## config.mk

```make
export PLATFORM = ihp-sg13g2
export DESIGN_NAME = reset_sequencer
export DESIGN_NICKNAME = d
export VERILOG_FILES = /design/src/rtl/reset_sequencer_pkg.sv /design/src/rtl/reset_sequencer_btn_debounce.sv /design/src/rtl/reset_sequencer.sv
export SDC_FILE = /design/constraint.sdc
export NUM_CORES = 1
export LEC_CHECK = 0
export BUFFER_PORTS_ARGS = -buffer_cell sg13g2_buf_1
export CAP_MARGIN = 20
export CORE_MARGIN = 20
export CORE_UTILIZATION = 45
export DETAILED_ROUTE_END_ITERATION = 12
export PLACE_DENSITY = 0.71
export SYNTH_ARGS = -nofsm -noshare
export SYNTH_HDL_FRONTEND = slang
export SYNTH_SLANG_ARGS = --single-unit
```

## constraint.sdc

```tcl
create_clock -name clk -period 1.4 [get_ports clk]
set_clock_uncertainty 0.05 [all_clocks]
set_input_delay 0.14 -clock clk [delete_from_list [all_inputs] [get_ports clk]]
set_output_delay 0.14 -clock clk [all_outputs]
set_load 0.02 [all_outputs]
```

## src/rtl/reset_sequencer_pkg.sv

```systemverilog
// Shared state encoding for the board reset sequencer.
package reset_sequencer_pkg;

  localparam int STATE_W = 3;

  typedef enum logic [STATE_W-1:0] {
    WAIT_LOCK = 3'd0,
    STABLE    = 3'd1,
    PERIPH    = 3'd2,
    RUN       = 3'd3
  } state_t;

endpackage

```

## src/rtl/reset_sequencer_btn_debounce.sv

```systemverilog
// Button synchronizer + debouncer: btn_lvl follows the button once it has held
// a new level for DEBOUNCE_CYCLES samples; btn_req pulses as btn_lvl rises.
module btn_debounce #(
  parameter int DEBOUNCE_CYCLES = 65536
) (
  input  logic clk,
  input  logic reset,
  input  logic btn_reset,
  output logic btn_lvl,
  output logic btn_req
);

  localparam int DB_W = $clog2(DEBOUNCE_CYCLES + 1);
  localparam logic [DB_W-1:0] DB_LAST = DB_W'(DEBOUNCE_CYCLES - 1);

  logic            btn_meta;
  logic            btn_s;
  logic [DB_W-1:0] db_cnt;

  always_ff @(posedge clk or posedge reset) begin
    if (reset) begin
      btn_meta <= 1'b0;
      btn_s    <= 1'b0;
    end else begin
      btn_meta <= btn_reset;
      btn_s    <= btn_meta;
    end
  end

  // db_cnt counts consecutive samples that disagree with the current level;
  // the level flips on the sample that completes the run.
  always_ff @(posedge clk or posedge reset) begin
    if (reset) begin
      db_cnt  <= '0;
      btn_lvl <= 1'b0;
      btn_req <= 1'b0;
    end else begin
      btn_req <= 1'b0;
      if (btn_s == btn_lvl) begin
        db_cnt <= '0;
      end else if (db_cnt == DB_LAST) begin
        db_cnt  <= '0;
        btn_lvl <= btn_s;
        btn_req <= btn_s;
      end else begin
        db_cnt <= db_cnt + 1'b1;
      end
    end
  end

endmodule

```

## src/rtl/reset_sequencer.sv

```systemverilog
// Releases periph_reset after a stable PLL lock, then sys_reset a fixed delay
// later; lock loss or a debounced button press drops straight back to WAIT_LOCK.
module reset_sequencer
  import reset_sequencer_pkg::*;
#(
  parameter int LOCK_STABLE_CYCLES   = 1024,
  parameter int PERIPH_TO_SYS_CYCLES = 16,
  parameter int DEBOUNCE_CYCLES      = 65536
) (
  input  logic               clk,
  input  logic               reset,
  input  logic               pll_locked,
  input  logic               btn_reset,
  output logic               periph_reset,
  output logic               sys_reset,
  output logic               ready,
  output logic [STATE_W-1:0] state,
  output logic [7:0]         lock_loss_count
);

  localparam int MAX_CYC = (LOCK_STABLE_CYCLES > PERIPH_TO_SYS_CYCLES) ?
                           LOCK_STABLE_CYCLES : PERIPH_TO_SYS_CYCLES;
  localparam int CNT_W = (MAX_CYC > 1) ? $clog2(MAX_CYC) : 1;
  localparam logic [CNT_W-1:0] STABLE_LAST = CNT_W'(LOCK_STABLE_CYCLES - 1);
  localparam logic [CNT_W-1:0] PERIPH_LAST = CNT_W'(PERIPH_TO_SYS_CYCLES - 1);

  logic             lock_meta;
  logic             lock_s;
  logic             btn_lvl;
  logic             btn_req;
  logic             abort;
  state_t           state_q;
  state_t           state_nxt;
  logic [CNT_W-1:0] cnt_q;
  logic [CNT_W-1:0] cnt_nxt;

  btn_debounce #(
    .DEBOUNCE_CYCLES(DEBOUNCE_CYCLES)
  ) u_btn_debounce (
    .clk      (clk),
    .reset    (reset),
    .btn_reset(btn_reset),
    .btn_lvl  (btn_lvl),
    .btn_req  (btn_req)
  );

  always_ff @(posedge clk or posedge reset) begin
    if (reset) begin
      lock_meta <= 1'b0;
      lock_s    <= 1'b0;
    end else begin
      lock_meta <= pll_locked;
      lock_s    <= lock_meta;
    end
  end

  assign abort = !lock_s || btn_req;

  // Falling through to the WAIT_LOCK default is the abort path for every state.
  always_comb begin
    state_nxt = WAIT_LOCK;
    cnt_nxt   = '0;
    case (state_q)
      WAIT_LOCK: if (lock_s && !btn_lvl) state_nxt = STABLE;
      STABLE: begin
        if (!abort) begin
          if (cnt_q == STABLE_LAST) begin
            state_nxt = PERIPH;
          end else begin
            state_nxt = STABLE;
            cnt_nxt   = cnt_q + 1'b1;
          end
        end
      end
      PERIPH: begin
        if (!abort) begin
          if (cnt_q == PERIPH_LAST) begin
            state_nxt = RUN;
          end else begin
            state_nxt = PERIPH;
            cnt_nxt   = cnt_q + 1'b1;
          end
        end
      end
      RUN:     if (!abort) state_nxt = RUN;
      default: state_nxt = WAIT_LOCK;
    endcase
  end

  // Outputs decode state_nxt so resets reassert on the edge that aborts.
  always_ff @(posedge clk or posedge reset) begin
    if (reset) begin
      state_q         <= WAIT_LOCK;
      cnt_q           <= '0;
      periph_reset    <= 1'b1;
      sys_reset       <= 1'b1;
      ready           <= 1'b0;
      lock_loss_count <= 8'd0;
    end else begin
      state_q      <= state_nxt;
      cnt_q        <= cnt_nxt;
      periph_reset <= (state_nxt != PERIPH) && (state_nxt != RUN);
      sys_reset    <= (state_nxt != RUN);
      ready        <= (state_nxt == RUN);
      if ((state_q == RUN) && !lock_s && (lock_loss_count != 8'hFF))
        lock_loss_count <= lock_loss_count + 8'd1;
    end
  end

  assign state = state_q;

endmodule

```

==> impl_metrics.yaml, run 1 <==
power:
  power.leakage_nw: 254.4
  powerDensity_mw_per_mm2: 578.8
  ir_worst_vdd_v: 0.003582
timing:
  min_period_ps: 1222
  fin_crit_sh_pct: 87.29
  grt_setup_unrepaired: "false"
  final-hold-violation-count: 0
  slew_viol_final: 0
  relSlewSlack_pct: 89.20
  fin_hold_ws_ps: 147.9
  tns_ps: 0
  worst_pin_slew_ps: 270.8
  fmax_ghz: 0.8183
  fanout_violations: 0
  setup_violations: 0
routing:
  first_pass_iters: 4
  via_per_inst: 6.039
  ant_nets: 0
  wl_metal4_um: 15
  via_count: 1395
  wl_per_cell_um: 20.61
  routed_wl_um: 4761
  drtIter0Drc: 66
  drc: 0
  wl_metal2_um: 2867
  wl_metal3_um: 1877
floorplanning:
  die_w_um: 131.0
  io_pins: 18
  die_h_um: 131.0
  start_util_pct: 47.27
  row_count: 23
  core_mm2: 0.007887
  die_area_mm2: 0.01717
  tap_cells: 0
min_path:
  whs_path_depth: 0
  hp-class: "flop to flop"
  hold_path.startpoint: "lock_meta$_DFF_PP0_"
  min_to: "lock_s$_DFF_PP0_"
final_layout:
  areaGrowthSynthToFinish_pct: 9.148
  drive_above_1_share_pct: 6.061
  n_antenna_cell: 0
  layout_common_cells: "dfrbpq_1 (46), nor2_1 (30), buf_1 (22)"
  final_nets: 235
  mostFrequentLayoutCell: "dfrbpq_1"
global_routing:
  busiest_layer: "Metal2"
  grt_pass1_wl_um: 7653
  grt_max_degree: 9
  antenna_found_initial: 0
  grt_use_metal2_pct: 10.33
  metal3_usage_pct: 6.030
  use_metal4_pct: 0
  grt_pass1_vias: 1328
  grt-ovfl-total: 0
  grt_usage_pct: 3.951
worst_setup_path:
  end_kind: "flop"
  worstSetupStartpointType: "flop"
  worst-path-stages: 4
  path_buf_inv: 0
  timing.reg2reg.setup_slack_ps: 180
  cp_slowest_cell: "nand4_1"
  cp_top_family: "simple AND/OR/NAND/NOR gates"
  worstReg2RegStart: "u_btn_debounce.db_cnt[0]$_DFF_PP0_"
  critPathMaxFanout: 6
  critical_path_class: "flop to flop"
  worstReg2RegEnd: "u_btn_debounce.btn_lvl$_DFFE_PP0P_"
  reg2reg_depth: 4
  cp.arrival_ps: 1290
  required_ps: 1460
  worstPathCellList: "nand4_1, nor4_2, nand3b_1, mux2_1"
  slowest_delay_ps: 260
clocking:
  post-cts-setup-buffers: 0
  cts_buffers: 9
  cts_tree: "built"
  cts_resized: 0
  path_clk_slew_ps: 40
  clk_latency_ps: 230
  htreeDepth: 3
  cts.sinks: 46
  clockBufferDepth: 2
  root_buffer: "buf_4"
outcome:
  outcome: "completed"
yosys:
  yosys.area.top_type: "dfrbpq_1"
  yosysSeqAreaShare_pct: 60.44
  yosys.area.top_type_share_pct: 60.44
  yosysUniqueCellTypes: 25
  ys_top_cells_by_area: "dfrbpq_1 (60%), nor2_1 (5.8%), xnor2_1 (5.1%)"
  synth_fp_nets: 200
  mappedNetlistArea_mm2: 0.003729
  ys.warnings.count: 1
  syn_area_per_cell_um2: 19.02
  syn_inst: 196
  ys_ff_latch: 46
placed_design:
  gp_congestion: 0.4751
  io_buffers: 16
  hpwlAfterDp_um: 3533
flow_run:
  max_cap_violations: 0
## power breakdown
part | internal, mW | switching [mW]
combinational | 0.0202 | 0.0335
clock | 0.240 | 0.262
sequential | 1.79 | 0.0126
total | 2.05 | 0.308
## logic make-up (layout without fill, tap and decap cells)
kind of cell	count (synthesis)	in the layout	share of synthesized area, %
AO/OA/AOI/OAI	15	15	3.893
multiplexers	2	2	0.9732
AND/OR/NAND/NOR	95	95	23.07
other	1	1	0.1946
flip-flops	46	46	60.44
XOR/XNOR	24	24	9.343
buffers and inverters	13	48	2.092
## sequential cells by signal, indices dropped and copies added, names as in the netlist
register                 flops
u_btn_debounce.btn_meta      1
cnt_q                       10
lock_loss_count              8
u_btn_debounce.btn_req       1
state                        2
lock_meta                    1
ready                        1
u_btn_debounce.btn_lvl       1
u_btn_debounce.db_cnt       17
sys_reset                    1
u_btn_debounce.btn_s         1
lock_s                       1
periph_reset                 1
## cell type report
class	instances	area [um2]
Inverter	9	48.99
Tie cell	1	7.258
Sequential cell	46	2253
Clock inverter	2	10.89
Fill cell	444	3818
Multi-Input combinational cell	136	1390
Timing Repair Buffer	28	228.6
Clock buffer	9	130.6
## how the worst max path moves through the flow
| stage | startpoint | endpoint | slack [ps] |
|---|---|---|---|
| after detailed placement | u_btn_debounce.db_cnt[0]$_DFF_PP0_ | u_btn_debounce.db_cnt[9]$_DFF_PP0_ | 190 |
| after global routing | u_btn_debounce.db_cnt[0]$_DFF_PP0_ | u_btn_debounce.db_cnt[10]$_DFF_PP0_ | 80 |
| final | u_btn_debounce.db_cnt[0]$_DFF_PP0_ | u_btn_debounce.btn_lvl$_DFFE_PP0P_ | 180 |
| after CTS | u_btn_debounce.db_cnt[0]$_DFF_PP0_ | u_btn_debounce.btn_lvl$_DFFE_PP0P_ | 180 |
| after floorplan | reset | cnt_q[0]$_DFF_PP0_ | 200 |
| after global placement | u_btn_debounce.db_cnt[9]$_DFF_PP0_ | u_btn_debounce.btn_lvl$_DFFE_PP0P_ | 230 |
## what timing repair did
item | 4_1_cts | 5_1_grt
hold buffers | 2 | 0
endpoints found under the hold margin | 2 | 0
setup endpoints to repair | 0 | 0
## cells in the mapped netlist, drive strengths merged
cell type   n
a21o        1
a21oi       7
a221oi      1
and2        2
and3        2
and4        3
buf         4
dfrbpq     46
inv         9
mux2        2
nand2      14
nand2b      4
nand3      10
nand3b      2
nand4      10
nor2       30
nor2b       4
nor3        7
nor4        4
o21ai       6
or3         3
tielo       1
xnor2      13
xor2       11
## stage by stage
stage	std cells	setup slack (ps)	total power, mW	util (%)	instance area (um2)
after global placement	218	234.9	1.871	49.39	3896
after global routing	231	78.04	2.420	51.60	4070
final	231	177.9	2.356	51.60	4070
after CTS	231	180.4	2.373	51.60	4070
after floorplan	196	198.8	1.854	-	3729
after detailed placement	218	190.9	1.872	49.39	3896
## routing by layer
metal / part of all wire, % / vias to the layer above
Metal5: 0 / -
Metal4: 0.32 / 0
Metal3: 39 / 8
Metal2: 60 / 612
Metal1: - / 775
(Power assumes the default switching activity.)
==> run 2, diff against run 1 <==
--- a/config.mk
+++ b/config.mk
@@ -5,12 +5,13 @@
 export SDC_FILE = /design/constraint.sdc
 export NUM_CORES = 1
 export LEC_CHECK = 0
+export ABC_AREA = 1
 export BUFFER_PORTS_ARGS = -buffer_cell sg13g2_buf_1
 export CAP_MARGIN = 20
 export CORE_MARGIN = 20
 export CORE_UTILIZATION = 45
 export DETAILED_ROUTE_END_ITERATION = 12
-export PLACE_DENSITY = 0.71
+export PLACE_DENSITY = 0.72
 export SYNTH_ARGS = -nofsm -noshare
 export SYNTH_HDL_FRONTEND = slang
 export SYNTH_SLANG_ARGS = --single-unit
==> run 2 against run 1 <==
Synthesized area is 6.8% lower. Register-to-register slack got worse by 160 ps. Clock power increased by 13%. Critical endpoint is now u_btn_debounce.btn_req$_DFF_PP0_.
==> impl_metrics.yaml, run 2 <==
outcome:
  outcome: "completed"
worst_setup_path:
  path_buf_inv: 0
  cp_slowest_cell: "dfrbpq_2"
  slowest_delay_ps: 200
  cp.arrival_ps: 1440
  end_kind: "flop"
  worstPathCellList: "nand3_1, nor3_2, nand4_1, nor3_2, nand4_1, nor3_2, nand4_1, nor2_1"
  critPathMaxFanout: 4
  worstSetupStartpointType: "flop"
  cp_top_family: "simple AND/OR/NAND/NOR gates"
  critical_path_class: "flop to flop"
  required_ps: 1450
timing:
  worst_pin_slew_ps: 240.8
  final-hold-violation-count: 0
  setup_violations: 0
  slew_viol_final: 0
  relSlewSlack_pct: 90.40
  fin_hold_ws_ps: 147.9
  min_period_ps: 1384
  grt_setup_unrepaired: "true"
  tns_ps: 0
  fin_crit_sh_pct: 98.89
  fanout_violations: 0
  fmax_ghz: 0.7223
placed_design:
  gp_congestion: 0.4708
  dp.cells: 231
  place_area_mm2: 0.003743
  io_buffers: 16
  hpwlAfterDp_um: 3493
routing:
  via_per_inst: 5.426
  wl_metal3_um: 1986
  drtIter0Drc: 53
  wl_metal2_um: 2638
  drc: 0
  wl_metal4_um: 122
  via_count: 1389
  first_pass_iters: 4
  ant_nets: 0
  routed_wl_um: 4756
  wl_per_cell_um: 18.58
yosys:
  syn_area_per_cell_um2: 17.65
  yosysSeqAreaShare_pct: 64.82
  yosys.area.top_type: "dfrbpq_1"
  syn_inst: 197
  mappedNetlistArea_mm2: 0.003476
  synthFlopType: "dfrbpq_1"
  yosysUniqueCellTypes: 18
  ys.warnings.count: 1
  netlist_top_cells_count: "dfrbpq_1 (46), nor2_1 (35), inv_1 (32), nor3_1 (25), nand2_1 (19)"
  yosys.area.top_type_share_pct: 64.82
  ys_ff_latch: 46
  ys_top_cells_by_area: "dfrbpq_1 (65%), nor2_1 (7.3%), nor3_1 (6.5%)"
  synth_fp_nets: 201
  synth_most_common_cell: "dfrbpq_1"
global_routing:
  grt-ovfl-total: 0
  grt_max_degree: 9
  grt_pass1_vias: 1359
  grt_usage_pct: 4.208
  grt_pass1_wl_um: 7524
  antenna_found_initial: 0
power:
  powerDensity_mw_per_mm2: 599.6
  power.leakage_nw: 219.6
  ir_worst_vdd_v: 0.002431
clocking:
  clockBufferDepth: 2
  root_buffer: "buf_4"
  cts_tree: "built"
  cts.sinks: 46
  path_clk_slew_ps: 50
  clk_latency_ps: 230
  cts_buffers: 9
  htreeDepth: 3
final_layout:
  biggestRegsByFlops: "u_btn_debounce.db_cnt: 17 flops, cnt_q: 10 flops, lock_loss_count: 8 flops"
  final_core_util_pct: 55.92
  design_area_mm2: 0.004062
  top_register: "u_btn_debounce.db_cnt"
  multiInputGateArea_mm2: 0.001070
  mostFrequentLayoutCell: "buf_1"
  final_nets: 255
  seq_area_mm2: 0.002257
  fillers: 383
  drive_above_1_share_pct: 11.72
  largest_register_ffs: 17
  fin_cells: 256
  n_antenna_cell: 0
  layout_common_cells: "buf_1 (46), dfrbpq_1 (44), inv_1 (32)"
  areaGrowthSynthToFinish_pct: 16.86
floorplanning:
  row_count: 22
  die_h_um: 127.9
  core_mm2: 0.007265
  io_pins: 18
  start_util_pct: 47.85
  die_w_um: 127.9
  die_area_mm2: 0.01636
  tap_cells: 0
min_path:
  hp-class: "flop to flop"
flow_run:
  max_cap_violations: 0
[run 2: cell types whose count changed after synthesis, moves of 4 or more]
cell,previous run,this run
nand2_1,14,19
o21ai_1,6,2
nor3_1,7,25
nor2_1,30,35
nand4_1,10,5
xor2_1,11,3
nand2b_1,4,0
xnor2_1,13,2
inv_1,9,32
nand3_1,10,2
[run 2: power by group]
group	total (mW)	switching, mW	internal, mW
combinational	0.0712	0.0459	0.0253
clock	0.568	0.287	0.281
sequential	1.80	0.00676	1.79
total	2.44	0.340	2.10
[run 2: metrics by stage]
stage	setup slack, ps	power [mW]
after floorplan	-36.79	1.860
after global placement	82.70	1.882
after detailed placement	-5.567	1.883
after CTS	2.899	2.449
after global routing	-142.7	2.510
final	15.59	2.436
[run 2: path summary, 6_finish.rpt]
path	cells past startpoint	to	startpoint	slack [ps]
worst max-delay path	8	u_btn_debounce.btn_req$_DFF_PP0_	u_btn_debounce.db_cnt[1]$_DFF_PP0_	20
worst min-delay path	0	u_btn_debounce.btn_s$_DFF_PP0_	u_btn_debounce.btn_meta$_DFF_PP0_	150
worst max register to register	8	u_btn_debounce.btn_req$_DFF_PP0_	u_btn_debounce.db_cnt[1]$_DFF_PP0_	20
worst min register to register	0	u_btn_debounce.btn_s$_DFF_PP0_	u_btn_debounce.btn_meta$_DFF_PP0_	150
max in group asynchronous	4	u_btn_debounce.btn_lvl$_DFFE_PP0P_	reset	750
min in group asynchronous	2	u_btn_debounce.db_cnt[1]$_DFF_PP0_	reset	200
[run 2: final cells by class]
cell class | count | area share [%]
tie cells | 1 | 0.1787
multi-input cells | 115 | 26.35
inverters | 32 | 4.377
flip-flops and latches | 46 | 55.56
clock inverters | 2 | 0.2680
clock buffers | 14 | 4.109
repair buffers | 46 | 9.156
[run 2: cell families after synthesis]
kind of cell | synth area share, %
XOR/XNOR | 2.088
AO/OA/AOI/OAI | 3.079
other | 0.2088
flip-flops | 64.82
AND/OR/NAND/NOR | 24.16
buffers and inverters | 5.637
[run 2: timing repair]
action	CTS	global route
pin swaps	0	2
endpoints found under the hold margin	2	0
hold buffers	2	0
endpoints found under the setup margin	2	12
setup buffers	1	7
resized for setup	1	14
[run 2: layer usage]
| metal | part of all wire [%] | vias up | GRT usage [%] |
|---|---|---|---|
| Metal1 | - | 777 | - |
| Metal2 | 55 | 588 | 10.89 |
| Metal3 | 42 | 22 | 6.485 |
| Metal4 | 2.6 | 2 | 0 |
| Metal5 | 0.17 | - | 0 |
==> run 3, diff against run 2 <==
--- a/config.mk
+++ b/config.mk
@@ -8,6 +8,7 @@
 export ABC_AREA = 1
 export BUFFER_PORTS_ARGS = -buffer_cell sg13g2_buf_1
 export CAP_MARGIN = 20
+export CORE_ASPECT_RATIO = 0.8
 export CORE_MARGIN = 20
 export CORE_UTILIZATION = 45
 export DETAILED_ROUTE_END_ITERATION = 12
==> run 3 against run 2 <==
The flow now finishes with violations (setup timing). Critical path type unchanged. Combinational power decreased by 2%. Clock power decreased by 9.7%. Worst setup slack got worse by 96 ps. Global-route usage decreased by 0.079 points.
==> impl_metrics.yaml, run 3 (synthesis gave the netlist of run 2 again) <==
outcome:
  outcome: "finished, violations left"
  violations: "setup timing"
clocking:
  root_buffer: "buf_4"
  cts.sinks: 46
  clockBufferDepth: 2
  cts_buffers: 9
  htreeDepth: 3
  path_clk_slew_ps: 50
  clk_latency_ps: 230
  cts_tree: "built"
routing:
  routed_wl_um: 4795
  via_count: 1402
  drtIter0Drc: 47
  wl_per_cell_um: 19.10
  via_per_inst: 5.586
  ant_nets: 0
  first_pass_iters: 4
  drc: 0
timing:
  fanout_violations: 0
  fin_crit_sh_pct: 105.7
  slew_viol_final: 0
  relSlewSlack_pct: 91.48
  tns_ps: -250.2
  worst_pin_slew_ps: 213.7
  worst_slack_ps: -80.01
  fmax_ghz: 0.6757
  setup_violations: 4
  final-hold-violation-count: 0
  grt_setup_unrepaired: "true"
  fin_hold_ws_ps: 147.5
  min_period_ps: 1480
worst_setup_path:
  path_buf_inv: 2
  required_ps: 1470
  cp_slowest_cell: "dfrbpq_1"
  cp.arrival_ps: 1550
  end_kind: "flop"
  critical_path_class: "flop to flop"
  worstPathCellList: "nand3_1, nor3_2, nand4_1, nor3_2, nand4_1, nor3_2, buf_1, buf_2, nand2_2, nand2_2, nor2_1"
  crit_top_cell: "nor3_2"
  timing.reg2reg.setup_slack_ps: -80
  cp_top_family: "simple AND/OR/NAND/NOR gates"
  worstSetupStartpointType: "flop"
  slowest_delay_ps: 190
  critPathMaxFanout: 4
placed_design:
  dp.cells: 229
  place_area_mm2: 0.003721
  io_buffers: 16
  gp_congestion: 0.4848
  hpwlAfterDp_um: 3389
final_layout:
  mostFrequentLayoutCell: "dfrbpq_1"
  areaGrowthSynthToFinish_pct: 16.34
  largest_register_ffs: 17
  layout_common_cells: "dfrbpq_1 (44), buf_1 (39), inv_1 (33)"
  n_antenna_cell: 0
  fillers: 420
  drive_above_1_share_pct: 14.34
  biggestRegsByFlops: "u_btn_debounce.db_cnt: 17 flops, cnt_q: 10 flops, lock_loss_count: 8 flops"
  final_nets: 255
  final_core_util_pct: 54.63
  fin_cells: 251
  top_register: "u_btn_debounce.db_cnt"
  design_area_mm2: 0.004044
floorplanning:
  start_util_pct: 46.96
  row_count: 20
  die_w_um: 138.3
  io_pins: 18
  die_area_mm2: 0.01640
  tap_cells: 0
  core_mm2: 0.007403
  die_h_um: 118.6
global_routing:
  antenna_found_initial: 0
  grt-ovfl-total: 0
  grt_max_degree: 9
  grt_pass1_wl_um: 7380
  grt_pass1_vias: 1407
  grt_usage_pct: 4.130
flow_run:
  max_cap_violations: 0
power:
  powerDensity_mw_per_mm2: 588.7
  ir_worst_vdd_v: 0.004581
  power.leakage_nw: 223.9
min_path:
  hp-class: "flop to flop"
-- run 3: cell types whose count changed in the layout (fill, tap and decap cells not counted), moves of 2 or more --
cell and delta:
buf_1 -7, buf_2 +2, nor2b_2 +2, nor2b_1 -2
-- run 3: cell type report --
type / count / area [um2] / area share [%]
multi-input cells: 115 / 1096 / 27.10
clock buffers: 9 / 130.6 / 3.230
clock inverters: 2 / 10.89 / 0.2692
inverters: 32 / 176.0 / 4.352
tie cells: 1 / 7.258 / 0.1795
flip-flops and latches: 46 / 2257 / 55.81
repair buffers: 46 / 366.5 / 9.062
-- run 3: report_power, final --
group	internal (mW)	switching, mW
combinational	0.0244	0.0451
clock	0.240	0.273
sequential	1.79	0.00642
-- run 3: per-stage QoR --
stage                     power, mW  setup slack [ps]
final                         2.381            -80.01
after floorplan               1.860            -36.79
after global routing          2.451            -206.4
after global placement        1.881             13.90
after detailed placement      1.883           -0.4859
after CTS                     2.394            0.5597
-- run 3: per-layer routing --
| metal | part of all wire (%) | wire [um] | track usage [%] |
|---|---|---|---|
| Metal2 | 50 | 2396 | 9.360 |
| Metal3 | 48 | 2325 | 7.395 |
| Metal4 | 1.5 | 73 | 0 |
| Metal5 | 0 | 0 | 0 |
-- run 3: path summary, 6_finish.rpt --
check / startpoint / endpoint / depth (start not counted)
max: u_btn_debounce.db_cnt[2]$_DFF_PP0_ / u_btn_debounce.db_cnt[15]$_DFF_PP0_ / 11
min: u_btn_debounce.btn_meta$_DFF_PP0_ / u_btn_debounce.btn_s$_DFF_PP0_ / 0
max reg2reg: u_btn_debounce.db_cnt[2]$_DFF_PP0_ / u_btn_debounce.db_cnt[15]$_DFF_PP0_ / 11
min reg2reg: u_btn_debounce.btn_meta$_DFF_PP0_ / u_btn_debounce.btn_s$_DFF_PP0_ / 0
max in group asynchronous: reset / periph_reset$_DFF_PP1_ / 4
min in group asynchronous: reset / u_btn_debounce.db_cnt[14]$_DFF_PP0_ / 2
-- run 3: repair_timing --
action / CTS / global route
pin swaps: 1 / 6
cloned: 0 / 0
endpoints found under the setup margin: 4 / 15
hold buffers: 2 / 0
resized for setup: 1 / 19
setup buffers: 2 / 7
hold endpoints to repair: 2 / 0
